## config.mk

```make
export PLATFORM = asap7
export DESIGN_NAME = optmult_rr_sched
export DESIGN_NICKNAME = d
export VERILOG_FILES = /design/src/rtl/optmult_rr_sched.sv
export SDC_FILE = /design/constraint.sdc
export NUM_CORES = 1
export LEC_CHECK = 0
export ABC_CLOCK_PERIOD_IN_PS = 463
export BUFFER_PORTS_ARGS = -buffer_cell BUFx2_ASAP7_75t_R
export CORE_ASPECT_RATIO = 0.8
export CORE_UTILIZATION = 50
export CORNER = BC
export DETAILED_ROUTE_END_ITERATION = 8
export HOLD_SLACK_MARGIN = 10.0
export PLACE_DENSITY = 0.87
export SKIP_LAST_GASP = 1
export SYNTH_ARGS = -nofsm -noshare
export SYNTH_HDL_FRONTEND = slang
export SYNTH_SLANG_ARGS = --single-unit
```

## constraint.sdc

```tcl
# times in ps, capacitances in fF
create_clock -name clk -period 463 [get_ports clk]
set_clock_uncertainty 5 [all_clocks]
set_input_delay 69.45 -clock clk [delete_from_list [all_inputs] [get_ports clk]]
set_output_delay 69.45 -clock clk [all_outputs]
set_load 1 [all_outputs]
```

## src/rtl/optmult_rr_sched.sv

```systemverilog
// Round-robin scheduler sharing one external combinational/pipelined multiplier among NREQ requesters.
// Optional statistics counters are built when OPTMULT_SCHED_STATS_EN is defined.
module optmult_rr_sched #(
    parameter int NREQ     = 4,
    parameter int M_W      = 8,
    parameter int N_W      = 8,
    parameter int UNSIGNED = 1,
    parameter int MUL_LAT  = 0,
    localparam int IDW     = (NREQ > 1) ? $clog2(NREQ) : 1
) (
    input  logic                  clk,
    input  logic                  rst,
    input  logic [NREQ-1:0]       req_valid,
    output logic [NREQ-1:0]       req_ready,
    input  logic [NREQ*M_W-1:0]   req_a,
    input  logic [NREQ*N_W-1:0]   req_b,
    output logic [M_W-1:0]        mul_a,
    output logic [N_W-1:0]        mul_b,
    input  logic [M_W+N_W-1:0]    mul_p,
    output logic                  resp_valid,
    input  logic                  resp_ready,
    output logic [IDW-1:0]        resp_id,
    output logic [M_W+N_W-1:0]    resp_p,
`ifdef OPTMULT_SCHED_STATS_EN
    output logic [31:0]           stat_ops,
    output logic [31:0]           stat_wait,
`endif
    output logic                  busy
);

    localparam int CW = (MUL_LAT > 0) ? $clog2(MUL_LAT + 1) : 1;

    typedef enum logic [1:0] {S_IDLE, S_BUSY, S_DONE} state_t;

    state_t               state_q;
    logic [IDW-1:0]       rr_ptr_q, rr_ptr_d;
    logic [CW-1:0]        cnt_q;
    logic [M_W-1:0]       mul_a_q;
    logic [N_W-1:0]       mul_b_q;
    logic                 resp_valid_q;
    logic [IDW-1:0]       resp_id_q;
    logic [M_W+N_W-1:0]   resp_p_q;

    logic                 found;
    logic [IDW-1:0]       win;
    logic [NREQ-1:0]      gnt;
    logic [M_W-1:0]       a_sel;
    logic [N_W-1:0]       b_sel;

    // Pass 0 scans indices >= rr_ptr, pass 1 wraps to indices below it.
    always_comb begin
        found = 1'b0;
        win   = '0;
        gnt   = '0;
        a_sel = '0;
        b_sel = '0;
        for (int unsigned p = 0; p < 2; p++) begin
            for (int unsigned i = 0; i < NREQ; i++) begin
                if (!found && req_valid[i] && ((p == 0) == (i >= 32'(rr_ptr_q)))) begin
                    found  = 1'b1;
                    win    = IDW'(i);
                    gnt[i] = 1'b1;
                    a_sel  = req_a[i*M_W +: M_W];
                    b_sel  = req_b[i*N_W +: N_W];
                end
            end
        end
    end

    assign rr_ptr_d  = (win == IDW'(NREQ - 1)) ? '0 : win + 1'b1;
    assign req_ready = (state_q == S_IDLE) ? gnt : '0;

    always_ff @(posedge clk) begin
        if (rst) begin
            state_q      <= S_IDLE;
            rr_ptr_q     <= '0;
            cnt_q        <= '0;
            mul_a_q      <= '0;
            mul_b_q      <= '0;
            resp_valid_q <= 1'b0;
            resp_id_q    <= '0;
            resp_p_q     <= '0;
        end else begin
            case (state_q)
                S_IDLE: begin
                    if (found) begin
                        mul_a_q   <= a_sel;
                        mul_b_q   <= b_sel;
                        resp_id_q <= win;
                        rr_ptr_q  <= rr_ptr_d;
                        cnt_q     <= '0;
                        state_q   <= S_BUSY;
                    end
                end
                S_BUSY: begin
                    if (cnt_q == CW'(MUL_LAT)) begin
                        resp_p_q     <= mul_p;
                        resp_valid_q <= 1'b1;
                        state_q      <= S_DONE;
                    end else begin
                        cnt_q <= cnt_q + 1'b1;
                    end
                end
                S_DONE: begin
                    if (resp_ready) begin
                        resp_valid_q <= 1'b0;
                        state_q      <= S_IDLE;
                    end
                end
                default: state_q <= S_IDLE;
            endcase
        end
    end

`ifdef OPTMULT_SCHED_STATS_EN
    logic [31:0] stat_ops_q, stat_wait_q;

    always_ff @(posedge clk) begin
        if (rst) begin
            stat_ops_q  <= '0;
            stat_wait_q <= '0;
        end else begin
            if (resp_valid_q && resp_ready && stat_ops_q != '1)
                stat_ops_q <= stat_ops_q + 32'd1;
            if ((|req_valid) && (req_ready == '0) && stat_wait_q != '1)
                stat_wait_q <= stat_wait_q + 32'd1;
        end
    end

    assign stat_ops  = stat_ops_q;
    assign stat_wait = stat_wait_q;
`endif

    assign mul_a      = mul_a_q;
    assign mul_b      = mul_b_q;
    assign resp_valid = resp_valid_q;
    assign resp_id    = resp_id_q;
    assign resp_p     = resp_p_q;
    assign busy       = (state_q != S_IDLE);

endmodule

```

# Yosys cells after proc, flatten, opt, wreduce, memory -nomap -nowiden
# Index checks and enable logic that the tools add are counted.
classes:
  n_addsub: 2
  magnitude_cmp: 3
  n_eq_ne: 6
  muxes: 45
  bitwise: 4
  reduce_logical: 27
op_table:
  columns: ["op", "n"]
  rows:
  - ["8-bit 2-to-1 mux", 14]
  - ["1-bit 2-to-1 mux", 18]
  - ["2-bit 2-to-1 mux", 9]
  - ["1-bit logical AND", 12]
  - ["1-bit zero test", 6]
  - ["2-bit != test (second input constant)", 3]
  - ["2-bit case mux with 3 select lines", 1]
  - ["2-bit AND reduction", 3]
  - ["3-bit AND reduction", 2]
  - ["2-bit nonzero test", 3]
  - ["2-bit == test (second input constant)", 2]
  - ["1-bit by 2-bit greater-or-equal comparator with 1-bit output (first input constant)", 2]
  - ["4-bit 2-to-1 mux", 1]
  - ["1-bit inverter", 4]
  - ["1-bit case mux with 2 select lines", 2]
  - ["2-bit by 1-bit adder with 2-bit output (second input constant)", 1]
  - ["2-bit by 1-bit == test with 1-bit output (second input constant)", 1]
  - ["2-bit greater-or-equal comparator (first input constant)", 1]
  - ["2-bit zero test", 1]
  - ["1-bit adder (second input constant)", 1]
word_totals:
  reg_bits: 40
  in_bits: 87
  output_inout_bits: 40

# Longest topological paths before layout
# Gate-level depths: netlist (run 1).
logic_depth:
  depth_word: 28
  ltp_mapped: 8
  depth_no_buf: 5

# Worst setup path after synthesis (run 1)
# No wires, ideal clock.
synth_path:
  path_kind: "input port to output port"
  start: "input port req_valid[2]"
  end: "output port req_ready[0]"
  arrival_ps: 178.5
  required_ps: 388.6
  setup_slack_ps: 210.1
  path_stages: 6
  n_path_buf: 2
  cell_sequence: "BUFx3 > OA22x2 > NOR2x1 > OA21x2 > BUFx2 > AND3x1"
synth_between:
  elab_chain_cells: 11
synth_lines:
  columns: ["item", "line", "text"]
  rows:
  - ["from (decl)", "13", "input logic [NREQ-1:0] req_valid,"]
  - ["1-bit logical AND (*) (2 in a row)", "59", "if (!found && req_valid[i] && ((p == 0) == (i >= 32'(rr_ptr_q)))) begin"]
  - ["1-bit 2-to-1 mux (*)", "59", null]
  - ["1-bit zero test", "59", null]
  - ["1-bit logical AND", "59", null]
  - ["1-bit 2-to-1 mux (*)", "59", null]
  - ["1-bit zero test (*)", "59", null]
  - ["1-bit logical AND (*) (2 in a row)", "59", null]
  - ["1-bit 2-to-1 mux (*)", "59", null]
  - ["4-bit 2-to-1 mux (*)", "71", "assign req_ready = (state_q == S_IDLE) ? gnt : '0;"]
  - ["to (decl)", "14", "output logic [NREQ-1:0] req_ready,"]
# Every way passes the cells marked *; elsewhere a longest branch is shown, timed or not.

# Final worst setup path (run 1)
layout_path:
  start: "register rr_ptr_q[1]"
  end: "output port req_ready[2]"
layout_between:
  elab_chain_cells: 27
layout_lines:
  columns: ["item", "line", "text"]
  rows:
  - ["from (decl)", "36", "logic [IDW-1:0] rr_ptr_q, rr_ptr_d;"]
  - ["from (signal assigned)", "90", "rr_ptr_q <= rr_ptr_d;"]
  - ["1-bit by 2-bit greater-or-equal comparator with 1-bit output", "59", null]
  - ["1-bit logical AND", "59", null]
  - ["1-bit 2-to-1 mux", "59", null]
  - ["1-bit zero test", "59", null]
  - ["1-bit logical AND (2 in a row)", "59", null]
  - ["1-bit 2-to-1 mux", "59", null]
  - ["1-bit zero test", "59", null]
  - ["1-bit logical AND (2 in a row)", "59", null]
  - ["[7 not listed]", null, null]
  - ["1-bit 2-to-1 mux", "59", null]
  - ["1-bit zero test", "59", null]
  - ["1-bit logical AND (2 in a row)", "59", null]
  - ["1-bit 2-to-1 mux", "59", null]
  - ["1-bit zero test", "59", null]
  - ["1-bit logical AND (2 in a row)", "59", null]
  - ["1-bit 2-to-1 mux (*)", "59", null]
  - ["4-bit 2-to-1 mux (*)", "71", null]
# Marked as above.

==> flow_metrics.py, run 1 <==
metrics = {
    "run_status": {
        "status": "completed",
    },
    "logic_synthesis": {
        "syn_nets": 325,
        "ys_seq_elements": 39,
        "yosysWarnings": 1,
        "ys_async_sr_fraction_pct": 0,
        "ys_types": 24,
        "syn_avg_cell_area_um2": 0.126,
        "syn_area_um2": 30.0,
        "syn_inst": 238,
        "seq_area_frac_synth_pct": 37.9,
        "synth_top_flop_cell": "DFFHQNx1",
    },
    "worst_setup_path": {
        "worstPathArrival_ps": 231,
        "timing.rr.start": "state_q[1]",
        "critPathKind": "reg2out",
        "critPathCaptureType": "output port",
        "ff2ff_setup_slack_ps": 186,
        "worst_ep_required_time_ps": 389,
        "r2r-end": "mul_a[4]",
        "reg2regPathDepth": 5,
        "crit_buf_inv": 2,
        "slowest_stage": "DFFHQNx1",
        "critical_path.cell_chain": "INVx4, OR2x2, AO32x1, AND3x1, BUFx2",
        "start_kind": "register",
        "cp_max_fo": 19,
        "critical-path-top-delay-family": "flip-flops",
        "crit_path_max_incr_delay_ps": 67,
    },
    "detailed_routing": {
        "drt-wirelength-per-cell_um": 1.89,
        "dr_wl_m4_um": 84,
        "drc": 0,
        "wl_m3_um": 323,
        "drt-pass1-iter-count": 4,
        "vias_per_cell": 6.74,
        "drtIter0Drc": 83,
        "num_vias": 2702,
        "ant_nets": 0,
        "wl_m2_um": 267,
        "routed_wirelength_um": 757,
    },
    "sta": {
        "rsz0062_at_grt": "no",
        "layout_worst_path_cycle_share_pct": 65.9,
        "slew_headroom_pct": 54.8,
        "worst_slew_pin_slew_ps": 144,
        "setup_ws_ps": 158,
        "max_freq_mhz": 3280,
        "whs_ps": 35.8,
        "finalSetupViolCount": 0,
        "finalMaxSlewViolations": 0,
        "tns_ps": 0,
        "min_period_ps": 305,
        "hold_viol_final": 0,
    },
    "die": {
        "core_area_um2": 58.0,
        "start_util_pct": 51.8,
        "die_y_um": 8.93,
        "rows": 25,
        "ios": 127,
        "design.die.area_um2": 95.2,
        "die-width_um": 10.7,
    },
    "global_route": {
        "grt-ovfl-total": 0,
        "grt_max_degree": 36,
        "grt_pass1_vias": 2605,
        "grt_usage_pct": 9.52,
        "grt_pass1_wl_um": 1170,
    },
    "clock_network": {
        "clk_pin_slew_ps": 25,
        "cts_setup_buffers": 0,
        "ctsResizeCount": 0,
        "clk_latency_ps": 37,
        "ctsRootBufferMaster": "BUFx2",
        "ctsHoldBuffers": 0,
        "cts_buffers": 5,
        "cts_buffer_depth": 2,
        "cts_tree": "done",
        "clock_sinks": 39,
        "h-tree-depth": 2,
    },
    "cells_and_area": {
        "synthToLayoutAreaGrowth_pct": 31.3,
        "seq_area_um2": 11.4,
        "multi_input_area_um2": 14.7,
        "final_nets": 437,
        "drive_gt1_share_pct": 55.8,
        "n_antenna_cell": 0,
        "fill_cells": 336,
    },
    "power": {
        "finalPower_w": 0.000385,
        "p_leak_nw": 22.4,
        "max-vdd-ir-drop_uv": 2860,
        "pwr_density_cell_nw_per_um2": 9780,
    },
    "min_path": {
        "worstHoldStart": "rst",
        "timing.hold.worst.class": "in2reg",
        "holdPathStages": 2,
        "min_to": "state_q[1]",
    },
    "place": {
        "dp_hpwl_um": 575,
        "pre_cts_ws_ps": 171,
        "routabilityCongestion": 0.540,
        "port_buffers": 126,
    },
    "run": {
        "maxCapViolations": 0,
    },
}
cells by family after synthesis:
logic type	after synthesis	share of synthesized area, %
AO/OA/AOI/OAI	98	37.9
buffers and inverters	64	13.2
flip-flops	39	37.9
AND/OR/NAND/NOR	37	11.0
flip-flops by register name (all words and copies together) (netlist names):
register	count
mul_b	8
resp_id	2
resp_p	16
mul_a	8
rr_ptr_q	2
resp_valid	1
state_q	2
cell usage in the layout (no fill, tap or decap), types with 4 or more instances in the layout:
cell	instances
OA21x2	5
INVx1	41
AND3x1	6
AO222x2	16
BUFx2	133
NOR2x1	4
AO21x1	35
NAND2x1	20
DFFHQNx1	39
OA211x2	34
Yosys cell counts, types with 2 or more instances:
cell      number  area [um2]
AND3x1         6       0.525
AND2x2         2       0.175
BUFx2         13       0.948
OA211x2       34        3.97
NAND2x1       20        1.75
AO222x2       16        2.80
AO21x1        35        3.06
BUFx3          5       0.437
DFFHQNx1      39        11.4
NOR2x1         4       0.350
AOI21x1        3       0.350
OA21x2         5       0.510
BUFx6f         3       0.437
OR3x1          3       0.262
INVx1         41        1.79
worst register-to-register path: cells and delay by family, from the launching register on:
| family | cells | stage delay, ps |
|---|---|---|
| AO/OA/AOI/OAI | 3 | 96 |
| flip-flops | 1 | 90 |
| buffers and inverters | 1 | 50 |
| AND/OR/NAND/NOR | 1 | 28 |
stage by stage:
stage	cells	util, %	area, um2
CTS	401	68.0	39.4
global route	401	68.0	39.4
detailed placement	393	66.7	38.7
floorplan	238	-	30.0
global placement	393	66.7	38.7
finish	401	68.0	39.4
worst max-delay path by stage:
stage,depth (start not counted),slack [ps],start,end
2_1_floorplan,6,210,req_valid[2],req_ready[0]
3_3_place_gp,6,173,req_valid[0],req_ready[2]
3_5_place_dp,6,171,req_valid[0],req_ready[2]
4_1_cts,5,159,rr_ptr_q[1],req_ready[2]
5_1_grt,5,149,rr_ptr_q[1],req_ready[2]
6_report,5,158,rr_ptr_q[1],req_ready[2]
layout make-up:
class / count / area share, %
clock buffer: 8 / 1.89
inverter: 42 / 4.77
multi-input combinational: 135 / 37.3
sequential: 39 / 28.9
tap: 50 / 3.70
timing repair buffer: 127 / 23.5
power by group:
| group | total, W | internal [W] | leakage [nW] | switching (W) |
|---|---|---|---|---|
| sequential | 0.000168 | 0.000153 | 6.28 | 0.0000144 |
| clock | 0.0000751 | 0.0000346 | 0.533 | 0.0000405 |
| combinational | 0.000142 | 0.0000824 | 15.6 | 0.0000600 |
per-layer routing:
layer / up-vias / GRT usage (%) / part of all wire [%]
M7: - / 0 / 0
M6: 0 / 0 / 0
M5: 0 / 5.55 / 11
M4: 81 / 3.49 / 11
M3: 207 / 17.5 / 43
M2: 1346 / 20.4 / 35
M1: 1068 / - / -
Power figures use the tool's default switching activity.
==> run 2, diff against run 1 <==
--- a/config.mk
+++ b/config.mk
@@ -5,14 +5,15 @@
 export SDC_FILE = /design/constraint.sdc
 export NUM_CORES = 1
 export LEC_CHECK = 0
-export ABC_CLOCK_PERIOD_IN_PS = 463
+export ABC_AREA = 1
+export ABC_CLOCK_PERIOD_IN_PS = 280
 export BUFFER_PORTS_ARGS = -buffer_cell BUFx2_ASAP7_75t_R
 export CORE_ASPECT_RATIO = 0.8
-export CORE_UTILIZATION = 50
+export CORE_UTILIZATION = 45
 export CORNER = BC
 export DETAILED_ROUTE_END_ITERATION = 8
 export HOLD_SLACK_MARGIN = 10.0
-export PLACE_DENSITY = 0.87
+export PLACE_DENSITY = 0.79
 export SKIP_LAST_GASP = 1
 export SYNTH_ARGS = -nofsm -noshare
 export SYNTH_HDL_FRONTEND = slang
==> constraint.sdc (replaced) <==
# times in ps, capacitances in fF
create_clock -name clk -period 280 [get_ports clk]
set_clock_uncertainty 5 [all_clocks]
set_input_delay 42 -clock clk [delete_from_list [all_inputs] [get_ports clk]]
set_output_delay 42 -clock clk [all_outputs]
set_load 1 [all_outputs]
==> flow_metrics.py, run 2 <==
metrics = {
    "power": {
        "switchingPower_w": 0.000252,
        "seqPwrFrac_pct": 35.9,
        "pwr-share-clk_pct": 23.3,
        "p_int_w": 0.000493,
        "pwr_density_cell_nw_per_um2": 14800,
        "p_leak_nw": 28.5,
        "swShare_pct": 33.8,
        "comb_power_share_pct": 40.8,
        "max-vdd-ir-drop_uv": 5290,
    },
    "cells_and_area": {
        "synthToLayoutAreaGrowth_pct": 37.2,
        "mostFrequentLayoutCell": "BUFx2",
        "largest_reg_flops": 16,
        "fill_cells": 424,
        "final_nets": 561,
        "drive_gt1_share_pct": 45.3,
        "n_antenna_cell": 0,
        "seq_area_um2": 11.4,
        "finish.instance_area_um2": 50.4,
        "layout_common_cells": "BUFx2 (156), INVx1 (78), DFFHQNx1 (38), AOI21x1 (37)",
        "multi_input_area_um2": 20.6,
    },
    "logic_synthesis": {
        "yosysWarnings": 1,
        "syn_area_um2": 36.8,
        "ys_types": 22,
        "netlist_top_cells_count": "INVx1 (79), DFFHQNx1 (39), AOI21x1 (37), NAND2x1 (36), OAI21x1 (36)",
        "synth_top_area_cell": "DFFHQNx1",
        "ys_async_sr_fraction_pct": 0,
        "seq_area_frac_synth_pct": 30.9,
        "yosysTopAreaCellShare_pct": 30.9,
        "syn_nets": 406,
        "synth_top_flop_cell": "DFFHQNx1",
        "syn_avg_cell_area_um2": 0.115,
        "ys_top_cells_by_area": "DFFHQNx1 (31%), AOI21x1 (12%), OAI21x1 (11%), INVx1 (9.4%), OA21x2 (9.2%)",
        "ys_seq_elements": 39,
        "post-synth-top-count-cell": "INVx1",
        "syn_inst": 319,
    },
    "min_path": {
        "worstHoldStart": "req_b[18]",
        "timing.hold.worst.class": "in2reg",
        "min_to": "mul_b[2]",
        "holdPathStages": 3,
    },
    "worst_setup_path": {
        "slowest_stage": "DFFHQNx1",
        "crit_path_max_incr_delay_ps": 51,
        "r2r-end": "mul_b[5]",
        "reg2regPathDepth": 9,
        "start_kind": "register",
        "worst_ep_required_time_ps": 233,
        "critical_path.cell_chain": "BUFx3, OAI21x1, OAI21x1, NOR2x2, NAND3x2, AND2x4, NOR2x2, AND2x2, BUFx2",
        "critical-path-top-delay-family": "simple AND/OR/NAND/NOR gates",
        "timing.rr.start": "rr_ptr_q[1]",
        "critical_path.startpoint": "rr_ptr_q[1]",
        "critPathCaptureType": "output port",
        "cp_max_fo": 4,
        "ff2ff_setup_slack_ps": 47,
        "worstPathArrival_ps": 223,
        "critPathKind": "reg2out",
        "crit_buf_inv": 2,
    },
    "clock_network": {
        "cts_tree": "done",
        "h-tree-depth": 2,
        "clock_sinks": 39,
        "ctsRootBufferMaster": "BUFx2",
        "cts_buffers": 5,
        "clk_pin_slew_ps": 27,
        "clk_latency_ps": 39,
        "cts_buffer_depth": 2,
    },
    "die": {
        "ios": 127,
        "die-width_um": 12.1,
        "design.die.area_um2": 122,
        "rows": 29,
        "start_util_pct": 46.7,
        "die_y_um": 10.1,
        "core_area_um2": 78.6,
    },
    "detailed_routing": {
        "num_vias": 3078,
        "routed_wirelength_um": 850,
        "drt-wirelength-per-cell_um": 1.59,
        "vias_per_cell": 5.77,
        "drtIter0Drc": 27,
        "drc": 0,
        "ant_nets": 0,
        "drt-pass1-iter-count": 2,
    },
    "place": {
        "dpl_cell_area_um2": 47.5,
        "dp_hpwl_um": 689,
        "port_buffers": 126,
        "routabilityCongestion": 0.551,
    },
    "sta": {
        "finalMaxSlewViolations": 0,
        "max_freq_mhz": 3700,
        "min_period_ps": 270,
        "whs_ps": 11.6,
        "slew_headroom_pct": 70.2,
        "finalSetupViolCount": 0,
        "hold_viol_final": 0,
        "worst_slew_pin_slew_ps": 95.4,
        "tns_ps": 0,
        "layout_worst_path_cycle_share_pct": 96.5,
    },
    "run_status": {
        "status": "completed",
    },
    "global_route": {
        "grt-ovfl-total": 0,
        "grt_pass1_vias": 3162,
        "grt_max_degree": 26,
        "grt_pass1_wl_um": 1390,
        "grt_usage_pct": 8.71,
    },
    "run": {
        "maxCapViolations": 0,
    },
}
## run 2: changes by cell type after synthesis, moves of 16 or more
cell | before | now
NOR3x1 | 0 | 16
AO21x1 | 35 | 3
NAND2x1 | 20 | 36
OA21x2 | 5 | 33
AO222x2 | 16 | 0
OA211x2 | 34 | 0
AOI21x1 | 3 | 37
INVx1 | 41 | 79
OAI21x1 | 1 | 36
## run 2: how the worst max path moves through the flow
stage / endpoint / slack (ps) / cells after the start
2_1_floorplan: req_ready[2] / 41 / 8
3_3_place_gp: req_ready[2] / 55 / 9
3_5_place_dp: req_ready[2] / 53 / 9
4_1_cts: req_ready[2] / 8 / 8
5_1_grt: req_ready[2] / -0.4 / 9
6_report: req_ready[2] / 10 / 9
## run 2: area by class of cell
| type | instances | area share [%] |
|---|---|---|
| repair buffers | 163 | 24.1 |
| flip-flops and latches | 39 | 22.6 |
| multi-input cells | 185 | 40.8 |
| inverters | 80 | 7.00 |
| well taps | 58 | 3.35 |
| clock buffers | 8 | 2.20 |
## run 2: cells by family after synthesis
family | synth area share [%]
DFF | 30.9
and+or+nand+nor | 22.0
AOI/OAI and AO/OA | 34.0
buffers and inverters | 13.1
## run 2: power by group through the flow
| stage | Clock, W | Sequential, W | Combinational [W] |
|---|---|---|---|
| 2_1_floorplan | 0 | 0.000274 | 0.000215 |
| 3_3_place_gp | 0 | 0.000275 | 0.000295 |
| 3_5_place_dp | 0 | 0.000275 | 0.000297 |
| 4_1_cts | 0.000177 | 0.000267 | 0.000304 |
| 5_1_grt | 0.000182 | 0.000269 | 0.000320 |
| 6_report | 0.000174 | 0.000268 | 0.000304 |
## run 2: worst min-delay path: cells and delay by family
| kind | cells | cell delay, ps |
|---|---|---|
| compound gates | 1 | 8 |
| buf+inv | 1 | 11 |
| simple gates | 1 | 9 |
## run 2: repair_timing
item                                    4_1_cts  5_1_grt
endpoints found under the setup margin        0        1
endpoints found under the hold margin        21        4
hold buffers                                 20        4
resized for setup                             0        2
setup buffers                                 0        1
## run 2: per-stage QoR
stage	power (W)	std cells	setup WS, ps	util [%]
floorplan	0.000489	319	40.7	-
global placement	0.000570	500	55.3	60.3
detailed placement	0.000572	500	53.0	60.3
CTS	0.000748	528	7.71	63.6
global route	0.000771	533	-0.353	64.1
finish	0.000746	533	9.69	64.1
## run 2: per-layer routing
| layer | share of wire [%] | vias to the layer above | wire length [um] | global-route usage, % |
|---|---|---|---|---|
| M1 | - | 1306 | - | - |
| M4 | 11 | 74 | 92 | 3.88 |
| M2 | 37 | 1511 | 313 | 18.6 |
| M3 | 44 | 187 | 372 | 16.1 |
| M6 | 0 | 0 | 0 | 0 |
| M5 | 8.5 | 0 | 72 | 4.26 |
| M7 | 0 | - | 0 | 0 |
